### src/rtl/fetch_pkg.sv
// Shared constants, FSM state type and PC helpers for the instruction fetch unit.
package fetch_pkg;

    localparam int XLEN        = 32;
    localparam int INSTR_BYTES = 4;

    localparam logic [XLEN-1:0] DEFAULT_RESET_PC = 32'h0000_0000;

    typedef enum logic {
        ST_FETCH = 1'b0,
        ST_DRAIN = 1'b1
    } fetch_state_e;

    function automatic logic [XLEN-1:0] word_align(input logic [XLEN-1:0] addr);
        return {addr[XLEN-1:2], 2'b00};
    endfunction

    // Wraps modulo 2^XLEN by construction.
    function automatic logic [XLEN-1:0] next_pc(input logic [XLEN-1:0] pc);
        return pc + XLEN'(INSTR_BYTES);
    endfunction

endpackage

### src/rtl/fetch_fifo.sv
// Instruction buffer: DEPTH-entry FIFO with combinational head, push/pop and
// a flush that wins over both.
module fetch_fifo #(
    parameter int DEPTH = 2,
    parameter int WIDTH = 64
) (
    input  logic                   clk,
    input  logic                   rst_ni,
    input  logic                   push_i,
    input  logic [WIDTH-1:0]       push_data_i,
    input  logic                   pop_i,
    input  logic                   flush_i,
    output logic [WIDTH-1:0]       head_data_o,
    output logic                   full_o,
    output logic                   empty_o,
    output logic [$clog2(DEPTH):0] count_o
);

    localparam int AW = $clog2(DEPTH);

    logic [WIDTH-1:0] mem_q [DEPTH];
    logic [AW-1:0]    wr_ptr_q, wr_ptr_d;
    logic [AW-1:0]    rd_ptr_q, rd_ptr_d;
    logic [AW:0]      count_q, count_d;
    logic             do_push, do_pop;

    assign full_o      = (count_q == (AW+1)'(DEPTH));
    assign empty_o     = (count_q == '0);
    assign count_o     = count_q;
    assign head_data_o = mem_q[rd_ptr_q];
    assign do_push     = push_i && !full_o && !flush_i;
    assign do_pop      = pop_i && !empty_o;

    always_comb begin
        wr_ptr_d = wr_ptr_q;
        rd_ptr_d = rd_ptr_q;
        count_d  = count_q;
        if (flush_i) begin
            wr_ptr_d = '0;
            rd_ptr_d = '0;
            count_d  = '0;
        end else begin
            if (do_push) wr_ptr_d = wr_ptr_q + AW'(1);
            if (do_pop)  rd_ptr_d = rd_ptr_q + AW'(1);
            count_d = count_q + (AW+1)'(do_push) - (AW+1)'(do_pop);
        end
    end

    always_ff @(posedge clk or negedge rst_ni) begin
        if (!rst_ni) begin
            wr_ptr_q <= '0;
            rd_ptr_q <= '0;
            count_q  <= '0;
        end else begin
            wr_ptr_q <= wr_ptr_d;
            rd_ptr_q <= rd_ptr_d;
            count_q  <= count_d;
        end
    end

    // Storage needs no reset: the head is only observed when count is non-zero.
    always_ff @(posedge clk) begin
        if (do_push) mem_q[wr_ptr_q] <= push_data_i;
    end

endmodule

### src/rtl/fetch.sv
// Instruction fetch: credit-limited request issue, in-order response buffering
// and redirect handling that drains stale in-flight responses.
module fetch
    import fetch_pkg::*;
#(
    parameter logic [XLEN-1:0] RESET_PC = DEFAULT_RESET_PC,
    parameter int              DEPTH    = 2
) (
    input  logic            clk,
    input  logic            rst,
    output logic            imem_req_valid,
    input  logic            imem_req_ready,
    output logic [XLEN-1:0] imem_addr,
    input  logic            imem_rsp_valid,
    input  logic [XLEN-1:0] imem_rsp_data,
    input  logic            redirect,
    input  logic [XLEN-1:0] redirect_pc,
    output logic            out_valid,
    input  logic            out_ready,
    output logic [XLEN-1:0] next_instruction,
    output logic [XLEN-1:0] instr_pc
);

    localparam int CW = $clog2(DEPTH) + 1;

    fetch_state_e    state_q, state_d;
    logic [XLEN-1:0] fetch_pc_q, fetch_pc_d;
    logic [XLEN-1:0] rsp_pc_q, rsp_pc_d;
    logic [CW-1:0]   outst_q, outst_d;
    logic [CW:0]     credit_used;
    logic [CW-1:0]   fifo_count;
    logic            fifo_full, fifo_empty;
    logic [2*XLEN-1:0] fifo_head;
    logic            accept, rsp_take, push;

    always_comb begin
        credit_used = {1'b0, outst_q} + {1'b0, fifo_count};
        // Gated by rst so the request drops the moment reset is asserted.
        imem_req_valid = rst && (state_q == ST_FETCH) && !redirect
                         && (credit_used < (CW+1)'(DEPTH));
        accept   = imem_req_valid && imem_req_ready;
        rsp_take = imem_rsp_valid && (outst_q != '0);
        push     = rsp_take && (state_q == ST_FETCH) && !redirect && !fifo_full;
        outst_d  = outst_q + CW'(accept) - CW'(rsp_take);

        fetch_pc_d = fetch_pc_q;
        rsp_pc_d   = rsp_pc_q;
        state_d    = state_q;
        if (redirect) begin
            fetch_pc_d = word_align(redirect_pc);
            rsp_pc_d   = word_align(redirect_pc);
            state_d    = (outst_d != '0) ? ST_DRAIN : ST_FETCH;
        end else begin
            if (accept) fetch_pc_d = next_pc(fetch_pc_q);
            if (push)   rsp_pc_d   = next_pc(rsp_pc_q);
            if ((state_q == ST_DRAIN) && (outst_d == '0)) state_d = ST_FETCH;
        end
    end

    always_ff @(posedge clk or negedge rst) begin
        if (!rst) begin
            state_q    <= ST_FETCH;
            fetch_pc_q <= RESET_PC;
            rsp_pc_q   <= RESET_PC;
            outst_q    <= '0;
        end else begin
            state_q    <= state_d;
            fetch_pc_q <= fetch_pc_d;
            rsp_pc_q   <= rsp_pc_d;
            outst_q    <= outst_d;
        end
    end

    fetch_fifo #(
        .DEPTH (DEPTH),
        .WIDTH (2*XLEN)
    ) u_buf (
        .clk         (clk),
        .rst_ni      (rst),
        .push_i      (push),
        .push_data_i ({rsp_pc_q, imem_rsp_data}),
        .pop_i       (out_ready),
        .flush_i     (redirect),
        .head_data_o (fifo_head),
        .full_o      (fifo_full),
        .empty_o     (fifo_empty),
        .count_o     (fifo_count)
    );

    assign imem_addr        = fetch_pc_q;
    assign out_valid        = !fifo_empty;
    assign next_instruction = fifo_empty ? '0 : fifo_head[XLEN-1:0];
    assign instr_pc         = fifo_empty ? '0 : fifo_head[2*XLEN-1:XLEN];

endmodule

### config.mk
export PLATFORM = asap7
export DESIGN_NAME = fetch
export DESIGN_NICKNAME = d
export VERILOG_FILES = /design/src/rtl/fetch_pkg.sv /design/src/rtl/fetch_fifo.sv /design/src/rtl/fetch.sv
export SDC_FILE = /design/constraint.sdc
export NUM_CORES = 1
export LEC_CHECK = 0
export CAP_MARGIN = 20
export CELL_PAD_IN_SITES_DETAIL_PLACEMENT = 1
export CELL_PAD_IN_SITES_GLOBAL_PLACEMENT = 1
export CORE_MARGIN = 1.2
export CORE_UTILIZATION = 45
export CORNER = TC
export CTS_CLUSTER_DIAMETER = 20
export DETAILED_ROUTE_END_ITERATION = 16
export DONT_BUFFER_PORTS = 1
export PLACE_DENSITY_LB_ADDON = 0.12
export SLEW_MARGIN = 20
export SYNTH_ARGS = -nofsm -noshare
export SYNTH_HDL_FRONTEND = slang
export SYNTH_SLANG_ARGS = --single-unit
### constraint.sdc
# times in ps, capacitances in fF
create_clock -name clk -period 359 [get_ports clk]
set_clock_uncertainty 10 [all_clocks]
set_input_delay 35.9 -clock clk [delete_from_list [all_inputs] [get_ports clk]]
set_output_delay 35.9 -clock clk [all_outputs]
set_load 1 [all_outputs]
# Word-level counts from Yosys, hierarchy flattened
# Memory sizes are Yosys's and may differ from the RTL's.
# Cells that the tools add are included.
totals:
  ff_bits: 71
  mem_bits_rw: 128
  input_bits: 70
  out_inout_bits: 98
  n_memories: 1
op_classes:
  n_addsub: 9
  n_lt_le_gt_ge: 1
  n_eq_ne: 1
  muxes: 16
  n_bitwise: 1
  reduce_logical: 24
mem_list:
  columns: ["memory", "words", "word_bits", "rd", "rd_clocked_by_memory_dff", "write_ports", "line", "rtl"]
  rows:
  - ["u_buf.mem_q", 2, 64, 1, 0, 1, "fetch_fifo.sv:21", "logic [WIDTH-1:0] mem_q [DEPTH];"]
ops:
  columns: ["operator", "n"]
  rows:
  - ["two-way mux 32 bit", 6]
  - ["adder 32 x 3 -> 32 bit, second input constant", 2]
  - ["nonzero test 2 bit", 7]
  - ["logical AND 1 bit", 12]
  - ["two-way mux 1 bit", 9]
  - ["adder 2 x 1 -> 2 bit", 2]
  - ["logical NOT 2 bit", 2]
  - ["subtractor 2 x 1 -> 2 bit", 2]
  - ["adder 2 x 2 -> 3 bit", 1]
  - ["logical NOT 1 bit", 3]
  - ["< comparator 3 x 2 -> 1 bit, second input constant", 1]
  - ["adder 1 bit, second input constant", 2]
  - ["== test 2 bit, second input constant", 1]
  - ["two-way mux 2 bit", 1]
  - ["NOT 1 bit", 1]

# Logic depth before layout (Yosys ltp)
# Gate-level depths: netlist of the first run.
depth:
  word_depth: 11
  mapped_depth: 8
  mapped_depth_nobuf: 5

# Hierarchy
# A second synthesis of the first run with hierarchy kept.
hier_totals:
  hier_cells: 1189
  hier_area_um2: 153.936
modules_own_cells:
  columns: ["mod", "instances", "cells_each", "area_per_inst_um2", "seq_area_each_um2"]
  rows:
  - ["fetch_fifo", 1, 666, 88.238, 38.841]
  - ["fetch", 1, 523, 65.697, 23.882]

# Least setup slack after synthesis of the first run
# OpenSTA, ideal clock, no wires.
synth_path:
  path_kind: "reg2reg"
  from: "register rsp_pc_q[8]"
  to: "register rsp_pc_q[27]"
  setup_time_ps: 21.2
  arrival_time_ps: 292.1
  required_ps: 327.8
  path_slack_ps: 35.6
  stages_incl_launch_ff: 7
  path_cell_list: "DFFASRHQNx1 -> OR5x1 -> OR3x2 -> BUFx6f -> OR4x1 -> AO221x1 -> NAND2x1"
synth_via:
  elab_chain_len: 3
synth_lines:
  columns: ["element", "line", "rtl"]
  rows:
  - ["start: declaration", "fetch.sv:28", "logic [XLEN-1:0] rsp_pc_q, rsp_pc_d;"]
  - ["start signal: assignment", "fetch.sv:69", "rsp_pc_q <= rsp_pc_d;"]
  - ["adder 32 x 3 -> 32 bit", "fetch_pkg.sv:20", "return pc + XLEN'(INSTR_BYTES);"]
  - ["two-way mux 32 bit", "fetch.sv:55", "if (push) rsp_pc_d = next_pc(rsp_pc_q);"]
  - ["two-way mux 32 bit", "fetch.sv:49", "if (redirect) begin"]
# Every way passes these cells. The select of a mux whose other input is x is not followed.
# A chain may end at the register's enable or synchronous reset.

# Worst setup path in the final report of the first run
layout_path:
  from: "register fetch_pc_q[8], in the netlist imem_addr[8]"
  to: "register fetch_pc_q[20], in the netlist imem_addr[20]"
layout_via:
  elab_chain_len: 3
layout_lines:
  columns: ["element", "line", "rtl"]
  rows:
  - ["start: declaration", "fetch.sv:27", "logic [XLEN-1:0] fetch_pc_q, fetch_pc_d;"]
  - ["start signal: assignment", "fetch.sv:68", "fetch_pc_q <= fetch_pc_d;"]
  - ["adder 32 x 3 -> 32 bit", "fetch_pkg.sv:20", null]
  - ["two-way mux 32 bit", "fetch.sv:54", "if (accept) fetch_pc_d = next_pc(fetch_pc_q);"]
  - ["two-way mux 32 bit", "fetch.sv:49", null]
# Every way passes these cells. The select of a mux whose other input is x is not followed.

==> impl_summary.log, run 1 <==
[metrics] Max transition margin: 0.326
[metrics] number of design-rule violations left by the first detailed-router iteration: 272
[metrics] post-CTS clock slew at the launch and capture registers of the worst setup and hold paths: between 20 and 25 ps
[metrics] pin count of the biggest net entering global routing: 69
[metrics] data required time of the worst path: around 430 ps
[metrics] clock latency on the worst-skew pair: approximately 90 ps
[metrics] post-layout min period: between 300 and 400 ps
[metrics] pwr dens: between 10,000 and 15,000 mW/mm^2
[metrics] I/O pin count: 168
[metrics] Cell Count, Final, Fillers Out: about 1,600
[metrics] number of global-route vias before repair: 10,500
[metrics] hold violation count in the final report: 0
[metrics] startpoint class of the critical path: flip-flop
[metrics] Static Leak: between 100 and 150 nW
[metrics] Chip Width: just over 20 um
[metrics] final-report setup violation count: 0
[metrics] number of sinks on the clock net: approximately 190
[metrics] detailed-route wire length per cell: between 2 and 2.5 um
[metrics] CTS Buffer Depth: 2
[metrics] Yosys warning count: 1
[metrics] All-Layer GR Usage: 0.107
[metrics] area growth from synthesis to layout: 23.0%
[metrics] mean area per synthesized cell: between 0.1 and 0.15 um^2
[metrics] clock tree root driver cell: BUFx4
[metrics] total clock buffers created by CTS: 17
[metrics] flip-flop and latch count after synthesis: 191
[metrics] largest stage delay on the critical path: between 70 and 80 ps
[metrics] RSZ-0062 raised after global routing: no
[metrics] number of core rows: 65
[metrics] largest voltage drop on the vdd net: 3.95 mV
[metrics] clock tree from TritonCTS: done
[metrics] class of the tightest hold or removal check: in -> reg
[metrics] fraction of final layout cells with drive strength greater than 1: 0.401
[metrics] outcome: complete, no violations
[metrics] CP Capture Point: imem_addr[20]
[metrics] total wire length: approximately 3700 um
[metrics] crit-path cells: OR4x1, OR4x1, OR5x1, OA211x2, AO221x1, BUFx2
[metrics] final RePlAce weighted congestion: 0.545
[metrics] number of cells traversed by the worst register-to-register path: 6
[metrics] diodes inserted: 0
[metrics] startpoint-to-endpoint class of the critical path: reg -> reg
[metrics] largest fanout on the critical path: 7
[metrics] utilization after layout: 0.561
[metrics] share of synthesized area occupied by flip-flops and latches: 0.435
[metrics] terminus of the critical flop-to-flop path: imem_addr[20]
[metrics] critical path capture point type: flip-flop
[metrics] Die Y-Extent: between 20 and 25 um
[metrics] summed negative setup slack over all endpoints: 0 ps
[metrics] post-route fraction of the period consumed by the critical path: 0.970
[metrics] post-route standard cell area excluding fillers: 174 um^2
[metrics] Starting Density: 0.456
[metrics] detailed-route vias per instance: between 7 and 8
[metrics] number of violations of the max-capacitance limit: 0
[metrics] number of DRC violations after detailed routing: 0
[metrics] Post-Place Cells: between 1,000 and 1,500
[metrics] routed vias: between 10,000 and 15,000
[metrics] antenna viol nets, final: 0
[metrics] most prevalent standard cell on the critical path: OR4x1
[metrics] tightest hold margin: roughly 5.4 ps
[metrics] WP data arrival: approximately 420 ps
[metrics] floorplan core area: 310 um^2
[metrics] H-tree level count: 4
[metrics] Final Max Slew Viols: 0
[metrics] number of distinct library cell variants in the gate-level netlist after synthesis: 35
[metrics] Placement Cell Area: about 150 um^2
[metrics] Gate Count Post-Synth: ~1,100
[metrics] count of buffers inserted at the top-level ports: 0
[metrics] length of the first detailed-routing pass in iterations: 4
[metrics] Fmax achieved: between 2 and 3 GHz
[metrics] pin slew with the least headroom to its limit: 216 ps
[metrics] Synth Cell Area: 141 um^2
[metrics] first-pass GRT wire length: roughly 5600 um
[metrics] die area: around 410 um^2
[metrics] beginning of the worst register-to-register path: imem_addr[8]
[metrics] sum of overflow across all layers after global routing: 0
[metrics] reg-to-reg setup timing slack: around 11 ps
[metrics] Worst path slowest cell: DFFASRHQNx1
[metrics] DPL Wire Length: roughly 2300 um
[metrics] launching element of the worst setup path: imem_addr[8]
[metrics] number of nets in the final layout: between 1,000 and 1,500
-- worst min-delay path by stage --
| stage | from | endpoint | slack, ps | cells after the start |
|---|---|---|---|---|
| final | out_ready | u_buf.count_o[1] | 5 | 5 |
| after global routing | redirect_pc[11] | rsp_pc_q[11] | 0.5 | 4 |
| after CTS | redirect_pc[31] | rsp_pc_q[31] | -35 | 2 |
| after detailed placement | rst | imem_addr[19] | 6 | 0 |
| after global placement | rst | imem_addr[19] | 6 | 0 |
| after floorplan | rst | imem_addr[10] | 5 | 0 |
-- state kept, by name, summed over array words and instances, names as in the netlist --
signal,count
u_buf.count_o,2
u_buf.mem_q,124
u_buf.wr_ptr_q,1
rsp_pc_q,30
u_buf.rd_ptr_q,1
outst_q,2
imem_addr,30
state_q,1
-- placed cells by master (no fill, tap or decap), types with 15 or more instances in the layout --
| cell | n |
|---|---|
| AO21x1 | 130 |
| BUFx3 | 33 |
| AND4x1 | 15 |
| OR3x1 | 25 |
| NOR2x1 | 56 |
| BUFx2 | 274 |
| TIEHIx1 | 67 |
| BUFx10 | 18 |
| DFFASRHQNx1 | 67 |
| DFFHQNx1 | 124 |
| NAND2x1 | 127 |
| AND2x2 | 62 |
| OA211x2 | 70 |
| OR4x1 | 25 |
| OA21x2 | 62 |
| INVx1 | 137 |
| AO221x1 | 15 |
| AO32x1 | 23 |
-- cell usage after synthesis (all sizes together) --
cell	n	area share
OR2	14	0.0087
AO21	130	0.080
AOI21	8	0.0066
TIELO	1	0.00031
AO22	3	0.0028
NOR2	56	0.035
OR4	26	0.019
OR5	6	0.0049
AND3	13	0.0080
AO221	16	0.017
AO32	23	0.019
OR3	27	0.017
TIEHI	1	0.00031
OA211	70	0.058
AO222	2	0.0025
DFFHQN	124	0.26
XOR2	1	0.0011
DFFASRHQN	67	0.18
OAI21	6	0.0049
INV	137	0.042
AO31	1	0.0016
BUF	80	0.043
AND2	62	0.038
NAND2	127	0.079
OA21	62	0.045
AOI22	2	0.0021
NOR3	4	0.0045
XNOR2	10	0.011
AND4	15	0.011
AND5	4	0.0033
-- power breakdown --
group / switching (W) / total, W / internal (W) / leakage, nW
Clock: 0.000238 / 0.000612 / 0.000374 / 9.89
Sequential: 0.000131 / 0.00102 / 0.000889 / 39.4
Combinational: 0.000254 / 0.000600 / 0.000346 / 98.7
Total: 0.000623 / 0.00223 / 0.00161 / 148
-- logic make-up after synthesis --
kind of cell / synth area share
xor+xnor: 0.0125
other cells: 0.000618
simple gates: 0.228
compound gates: 0.239
buf+inv: 0.0852
flops: 0.435
-- per-layer routing --
layer | global-route usage | vias up | part of all wire | wire length, um
M7 | 0 | - | 0 | 0
M6 | 0 | 0 | 0 | 0
M5 | 0.0257 | 0 | 0.031 | 115
M4 | 0.0348 | 105 | 0.099 | 367
M3 | 0.206 | 640 | 0.46 | 1710
M2 | 0.261 | 6197 | 0.41 | 1500
M1 | - | 4308 | - | -
-- cell type report --
type | count | area (um^2)
tie cells | 71 | 3.11
clock buffers | 26 | 6.21
well taps | 130 | 3.79
repair buffers | 320 | 25.2
fillers | 2301 | 136
multi-input cells | 688 | 67.8
clock inverters | 4 | 0.321
flip-flops and latches | 191 | 61.6
inverters | 137 | 5.99
-- timing repair --
| action | 4_1_cts | 5_1_grt |
|---|---|---|
| hold buffers | 259 | 14 |
| hold endpoints to repair | 198 | 13 |
| setup buffers | 0 | 3 |
| setup endpoints to repair | 0 | 60 |
-- worst max-delay path, delay by kind of cell (launching register included) --
family | cells | cell delay, ps
buffers and inverters | 1 | 20
AO/OA/AOI/OAI | 2 | 67
flip-flops | 1 | 73
AND/OR/NAND/NOR | 3 | 169
-- stage by stage --
stage               worst slack (ps)  total power (W)
global route                    5.96          0.00230
finish                          10.9          0.00223
detailed placement              27.0          0.00151
global placement                28.1          0.00150
floorplan                       35.6          0.00145
CTS                             3.96          0.00223
Power figures use the tool's default switching activity.
==> run 2: changes to the inputs <==
==> constraint.sdc (replaced) <==
# times in ps, capacitances in fF
create_clock -name clk -period 370 [get_ports clk]
set_clock_uncertainty 10 [all_clocks]
set_input_delay 55.5 -clock clk [delete_from_list [all_inputs] [get_ports clk]]
set_output_delay 55.5 -clock clk [all_outputs]
set_load 1 [all_outputs]
==> run 2 against run 1 <==
Compared with the run above: routed wire length shrank 5.0%; setup slack got worse by 1.5 ps; die area unchanged; utilization shrank 1.9 points; via count down 4.1%; register-to-register slack about the same; combinational power down 7.0%; worst hold slack got worse by 0.41 ps; non-clock buffer count shrank 85; largest cell class unchanged; largest power group unchanged.
==> impl_summary.log, run 2 (same netlist as run 1, synthesis figures left out) <==
[metrics] outcome: complete, no violations (unchanged)
[metrics] critical path capture point type: output pin (was flip-flop)
[metrics] antenna viol nets, final: 0 (unchanged)
[metrics] first-pass GRT wire length: 5340 um (was 5610 um)
[metrics] register containing the most flip-flops in the final layout: u_buf.mem_q (unchanged)
[metrics] summed negative setup slack over all endpoints: 0 ps (unchanged)
[metrics] Static Leak: 141 nW (was 148 nW)
[metrics] Post-Place Cells: 1,254 (was 1,260)
[metrics] clock tree from TritonCTS: done (unchanged)
[metrics] number of violations of the max-capacitance limit: 0 (unchanged)
[metrics] RSZ-0062 raised after global routing: yes (was no)
[metrics] Largest register FFs: 124 (unchanged)
[metrics] CP Capture Point: instr_pc[29] (was imem_addr[20])
[metrics] Crit path depth: 4 (was 6)
[metrics] Die Y-Extent: 20.1 um (unchanged)
[metrics] startpoint-to-endpoint class of the critical path: reg -> out (was reg -> reg)
[metrics] detailed-route wire length per cell: 2.36 um (about the same)
[metrics] number of cells traversed by the worst register-to-register path: 6 (unchanged)
[metrics] sum of overflow across all layers after global routing: 0 (unchanged)
[metrics] hold violation count in the final report: 0 (unchanged)
[metrics] WHS Path Cells: 3 (was 5)
[metrics] final worst-path setup slack: 9.43 ps (was 10.9 ps)
[metrics] diodes inserted: 0 (unchanged)
[metrics] startpoint class of the critical path: flip-flop (unchanged)
[metrics] data required time of the worst path: 305 ps (was 430 ps)
[metrics] Worst path slowest cell: DFFASRHQNx1 (unchanged)
[metrics] CTS Buffer Depth: 2 (unchanged)
[metrics] post-route fraction of the period consumed by the critical path: 0.975
[metrics] DPL Wire Length: 2320 um (was 2330 um)
[metrics] beginning of the worst register-to-register path: rsp_pc_q[9] (was imem_addr[8])
[metrics] GR Layer Usage M3: 0.196 (was 0.206)
[metrics] grt M4 use: 0.0382 (was 0.0348)
[metrics] final RePlAce weighted congestion: 0.538 (was 0.545)
[metrics] tightest hold margin: 4.96 ps (was 5.37 ps)
[metrics] Cell Count, Final, Fillers Out: 1,484 (was 1,567)
[metrics] Starting Density: 0.456 (unchanged)
[metrics] M2 capacity usage during global routing: 0.248 (was 0.261)
[metrics] largest voltage drop on the vdd net: 4.07 mV (was 3.95 mV)
[metrics] detailed-route vias per instance: 7.27 (was 7.18)
[metrics] number of nets in the final layout: 1,411 (was 1,496)
[metrics] number of global-route vias before repair: 10,000 (was 10,500)
[metrics] Chip Width: 20.1 um (unchanged)
[metrics] clock tree root driver cell: BUFx4 (unchanged)
[metrics] fraction of final layout cells with drive strength greater than 1: 0.364 (was 0.401)
[metrics] largest fanout on the critical path: 65 (was 7)
[metrics] most common library cell in the layout ignoring fill and taps: BUFx2 (unchanged)
[metrics] WP data arrival: 295 ps (was 420 ps)
[metrics] Worst path top cell family by delay: buffers and inverters (was simple AND/OR/NAND/NOR gates)
[metrics] commonest cells after routing, fill and taps aside: 189 x BUFx2, 137 x INVx1, 130 x AO21x1 (was 274 x BUFx2, 137 x INVx1, 130 x AO21x1)
[metrics] number of design-rule violations left by the first detailed-router iteration: 245 (was 272)
[metrics] class of the tightest hold or removal check: in -> reg (unchanged)
[metrics] Fmax achieved: roughly 2.8 GHz
[metrics] I/O pin count: 168 (unchanged)
[metrics] die area: 405 um^2 (unchanged)
[metrics] final-report setup violation count: 0 (unchanged)
[metrics] startpoint of the tightest hold check path: redirect (was out_ready)
[metrics] pwr dens: 12,600 mW/mm^2 (was 12,800 mW/mm^2)
[metrics] floorplan core area: 310 um^2 (unchanged)
[metrics] H-tree level count: 4 (unchanged)
[metrics] number of DRC violations after detailed routing: 0 (unchanged)
[metrics] busiest layer in global routing: M2 (unchanged)
[metrics] routed vias: 10,800 (was 11,300)
[metrics] total wire length: 3510 um (was 3690 um)
[metrics] total clock buffers created by CTS: 17 (unchanged)
[metrics] largest stage delay on the critical path: 65 ps (was 73 ps)
[metrics] launching element of the worst setup path: u_buf.count_o[0] (was imem_addr[8])
[metrics] pin count of the biggest net entering global routing: 69 (unchanged)
[metrics] worst slack after detailed placement: 35.8 ps (was 27.0 ps)
[metrics] critical path buffer and inverter count: 2 (was 1)
[metrics] Max transition margin: 0.565 (was 0.326)
[metrics] count of buffers inserted at the top-level ports: 0 (unchanged)
[metrics] post-CTS clock slew at the launch and capture registers of the worst setup and hold paths: 19 ps (was 22 ps)
[metrics] pin slew with the least headroom to its limit: 139 ps (was 216 ps)
[metrics] length of the first detailed-routing pass in iterations: 4 (unchanged)
[metrics] reg-to-reg setup timing slack: 11 ps (about the same)
[metrics] number of core rows: 65 (unchanged)
[metrics] clock latency on the worst-skew pair: 88 ps (was 89 ps)
[metrics] number of sinks on the clock net: 191 (unchanged)
[metrics] terminus of the critical flop-to-flop path: rsp_pc_q[29] (was imem_addr[20])
[metrics] Final Max Slew Viols: 0 (unchanged)
[metrics] area growth from synthesis to layout: 18.8% (was 23.0%)
[metrics] post-layout min period: roughly 360 ps
[metrics] crit-path cells: BUFx3, NAND2x1, BUFx12, OA211x2 (was OR4x1, OR4x1, OR5x1, OA211x2, AO221x1, BUFx2)
[metrics] All-Layer GR Usage: 0.103 (was 0.107)
[run 2: layer usage]
layer  wire, um  vias up  part of all wire
M1            -     4140                 -
M2         1440     5953              0.41
M3         1590      586              0.45
M4          376      107              0.11
M5          101        0             0.029
M6            0        0                 0
M7            0        -                 0
[run 2: cell type report]
type	count	area, um^2
multi-input cells	688	67.8
fillers	2257	142
repair buffers	235	19.0
clock inverters	9	1.55
clock buffers	23	5.31
well taps	130	3.79
tie cells	71	3.11
inverters	137	5.99
flip-flops and latches	191	61.6
[run 2: worst min-delay path by stage]
stage,to
2_1_floorplan,imem_addr[10]
3_3_place_gp,imem_addr[19]
3_5_place_dp,imem_addr[18]
4_1_cts,rsp_pc_q[15]
5_1_grt,rsp_pc_q[31]
6_report,rsp_pc_q[10]
[run 2: stage by stage]
| stage | util | instance area, um^2 | power (W) |
|---|---|---|---|
| final | 0.542 | 168 | 0.00211 |
| after global routing | 0.542 | 168 | 0.00218 |
| after CTS | 0.540 | 167 | 0.00212 |
| after detailed placement | 0.472 | 146 | 0.00146 |
| after global placement | 0.472 | 146 | 0.00146 |
| after floorplan | - | 144 | 0.00141 |
[run 2: timing repair]
action / in CTS / in global routing
hold buffers: 186 / 5
endpoints found under the hold margin: 196 / 12
setup buffers: 3 / 4
pin swaps: 1 / 5
setup endpoints to repair: 59 / 57
[run 2: worst reg2reg max path: stages, from the launching register on]
cell and delay, ps:
DFFASRHQNx1 61, OR5x1 65, OR3x2 66, OR4x2 64, AND5x1 30, AO221x2 35, BUFx2 20
[run 2: power breakdown]
part           internal [W]  switching, W
Combinational      0.000321      0.000237
Clock              0.000319      0.000246
Sequential         0.000862      0.000128
==> run 3: changes to the inputs <==
--- a/config.mk
+++ b/config.mk
@@ -15,6 +15,7 @@
 export DETAILED_ROUTE_END_ITERATION = 16
 export DONT_BUFFER_PORTS = 1
 export PLACE_DENSITY_LB_ADDON = 0.12
+export REMOVE_ABC_BUFFERS = 1
 export SLEW_MARGIN = 20
 export SYNTH_ARGS = -nofsm -noshare
 export SYNTH_HDL_FRONTEND = slang
==> run 3 against run 2 <==
Compared with the run above: the run now ends with negative setup slack unresolved; worst hold slack improved by 1.0 ps; power decreased by 1.8%; count of clock-buffer cells in the layout rose by 1; die area did not move; critical path depth shrank 1; register-to-register slack barely moved; maximum frequency decreased by 2.6%; clock power down 6.2%; flip-flop and latch count stayed put; cell area shrank 1.2%; setup slack worse by 9.5 ps; critical path type unchanged; largest cell class unchanged.
==> impl_summary.log, run 3 (same netlist as run 1, synthesis figures left out) <==
[metrics] outcome: complete, but fails checks (was complete, no violations)
[metrics] violations in the final reports: negative setup slack
[metrics] pwr dens: 12,500 mW/mm^2 (was 12,600 mW/mm^2)
[metrics] commonest cells after routing, fill and taps aside: 187 x BUFx2, 138 x INVx1, 130 x AO21x1 (was 189 x BUFx2, 137 x INVx1, 130 x AO21x1)
[metrics] number of DRC violations after detailed routing: 0 (unchanged)
[metrics] total clock buffers created by CTS: 17 (unchanged)
[metrics] total wire length: 3630 um (was 3510 um)
[metrics] data required time of the worst path: 305 ps (about the same)
[metrics] post-route standard cell area excluding fillers: 166 um^2 (was 168 um^2)
[metrics] Starting Density: 0.456 (unchanged)
[metrics] reg-to-reg setup timing slack: 11 ps (about the same)
[metrics] final worst-path setup slack: -0.0338 ps (was 9.43 ps)
[metrics] Routed M4 length: 348 um (was 376 um)
[metrics] sum of overflow across all layers after global routing: 0 (unchanged)
[metrics] length of the first detailed-routing pass in iterations: 5 (was 4)
[metrics] post-route fraction of the period consumed by the critical path: 1.00 (was 0.975)
[metrics] Chip Width: 20.1 um (unchanged)
[metrics] clock tree root driver cell: BUFx4 (unchanged)
[metrics] pin slew with the least headroom to its limit: 160 ps (was 139 ps)
[metrics] most common library cell in the layout ignoring fill and taps: BUFx2 (unchanged)
[metrics] number of violations of the max-capacitance limit: 0 (unchanged)
[metrics] hold violation count in the final report: 0 (unchanged)
[metrics] startpoint of the tightest hold check path: redirect_pc[20] (was redirect)
[metrics] Final Max Slew Viols: 0 (unchanged)
[metrics] CTS Buffer Depth: 2 (unchanged)
[metrics] final-report setup violation count: 1 (was 0)
[metrics] Placement Cell Area: 146 um^2 (about the same)
[metrics] number of cells traversed by the worst register-to-register path: 6 (unchanged)
[metrics] terminus of the critical flop-to-flop path: rsp_pc_q[28] (was rsp_pc_q[29])
[metrics] number of global-route vias before repair: 10,200 (was 10,000)
[metrics] routed vias: 11,100 (was 10,800)
[metrics] final RePlAce weighted congestion: 0.556 (was 0.538)
[metrics] fraction of final layout cells with drive strength greater than 1: 0.359 (was 0.364)
[metrics] diodes inserted: 0 (unchanged)
[metrics] WP data arrival: 305 ps (was 295 ps)
[metrics] number of sinks on the clock net: 191 (unchanged)
[metrics] post-CTS clock slew at the launch and capture registers of the worst setup and hold paths: 19 ps (about the same)
[metrics] number of nets in the final layout: 1,401 (was 1,411)
[metrics] Static Leak: 138 nW (was 141 nW)
[metrics] WHS Path Cells: 3 (unchanged)
[metrics] largest voltage drop on the vdd net: 3.38 mV (was 4.07 mV)
[metrics] register containing the most flip-flops in the final layout: u_buf.mem_q (unchanged)
[metrics] routed wl M3: 1720 um (was 1590 um)
[metrics] startpoint class of the critical path: flip-flop (unchanged)
[metrics] count of buffers inserted at the top-level ports: 0 (unchanged)
[metrics] Min-Delay Endpoint: rsp_pc_q[20] (was rsp_pc_q[10])
[metrics] DPL Wire Length: 2350 um (was 2320 um)
[metrics] I/O pin count: 168 (unchanged)
[metrics] number of core rows: 65 (unchanged)
[metrics] detailed-route wire length per cell: 2.46 um (was 2.36 um)
[metrics] tightest hold margin: 5.99 ps (was 4.96 ps)
[metrics] largest fanout on the critical path: 66 (was 65)
[metrics] All-Layer GR Usage: 0.107 (was 0.103)
[metrics] clock latency on the worst-skew pair: 88 ps (about the same)
[metrics] detailed-route vias per instance: 7.54 (was 7.27)
[metrics] beginning of the worst register-to-register path: outst_q[1] (was rsp_pc_q[9])
[metrics] class of the tightest hold or removal check: in -> reg (unchanged)
[metrics] pin count of the biggest net entering global routing: 68 (was 69)
[metrics] area growth from synthesis to layout: 17.3% (was 18.8%)
[metrics] Max transition margin: 0.500 (was 0.565)
[metrics] Top Layer Used: M5 (unchanged)
[metrics] startpoint-to-endpoint class of the critical path: reg -> out (unchanged)
[metrics] Largest register FFs: 124 (unchanged)
[metrics] critical path capture point type: output pin (unchanged)
[metrics] Die Y-Extent: 20.1 um (unchanged)
[metrics] die area: 405 um^2 (unchanged)
[metrics] M2 Wirelength: 1450 um (was 1440 um)
[metrics] first-pass GRT wire length: 5530 um (was 5340 um)
[metrics] post-layout min period: 370 ps (was 361 ps)
[metrics] number of design-rule violations left by the first detailed-router iteration: 233 (was 245)
[metrics] antenna viol nets, final: 0 (unchanged)
[metrics] worst slack after detailed placement: 25.8 ps (was 35.8 ps)
[metrics] H-tree level count: 4 (unchanged)
[metrics] clock tree from TritonCTS: done (unchanged)
[metrics] floorplan core area: 310 um^2 (unchanged)
[metrics] Fmax achieved: 2.70 GHz (was 2.77 GHz)
[run 3: cell count changes in the layout (fill, tap and decap cells not counted), sizes merged]
cell	previous run	this run
INV	143	144
BUF	258	249
CKINVDC	3	1
[run 3: worst max path at each step]
stage / cells after the start / slack (ps) / to / start
detailed placement: 5 / 26 / rsp_pc_q[29] / outst_q[1]
finish: 3 / -0.03 / next_instruction[29] / u_buf.rd_ptr_q
global route: 3 / -7 / next_instruction[0] / u_buf.rd_ptr_q
global placement: 5 / 26 / rsp_pc_q[29] / outst_q[1]
CTS: 6 / 2 / imem_addr[31] / redirect
floorplan: 1 / -230 / instr_pc[10] / u_buf.rd_ptr_q
[run 3: power by group]
part	switching (W)	total [W]	internal, W
registers	0.000128	0.000989	0.000861
logic	0.000239	0.000556	0.000318
clock network	0.000240	0.000530	0.000290
[run 3: final cells by class]
type	count	area, um^2
clock buffers	24	4.96
tie cells	71	3.11
well taps	130	3.79
multi-input cells	688	67.8
inverters	137	5.99
clock inverters	8	0.977
flip-flops and latches	191	61.6
fillers	2244	144
repair buffers	225	17.7
[run 3: metal layers]
layer  GRT usage  vias to the layer above
M6             0                        0
M7             0                        -
M1             -                     4120
M2         0.253                     6270
M4        0.0310                      105
M5        0.0232                        0
M3         0.213                      625
[run 3: metrics by stage]
step                      TNS, ps  total power (W)  instances   util
after floorplan            -35630          0.00140       1087      -
after detailed placement        0          0.00146       1251  0.470
final                     -0.0338          0.00208       1474  0.535
after global routing         -117          0.00214       1474  0.535
after CTS                       0          0.00208       1470  0.534
after global placement          0          0.00145       1251  0.470
[run 3: worst max-delay path: stages (launching register included)]
cell         delay (ps)
DFFASRHQNx1          70
BUFx10               36
NAND2x1              35
OA211x2              33
[run 3: timing repair]
item / 4_1_cts / 5_1_grt
endpoints found under the hold margin: 196 / 7
hold buffers: 186 / 3
setup buffers: 1 / 1
gates cloned: 0 / 0
pin swaps: 0 / 1
endpoints found under the setup margin: 27 / 74
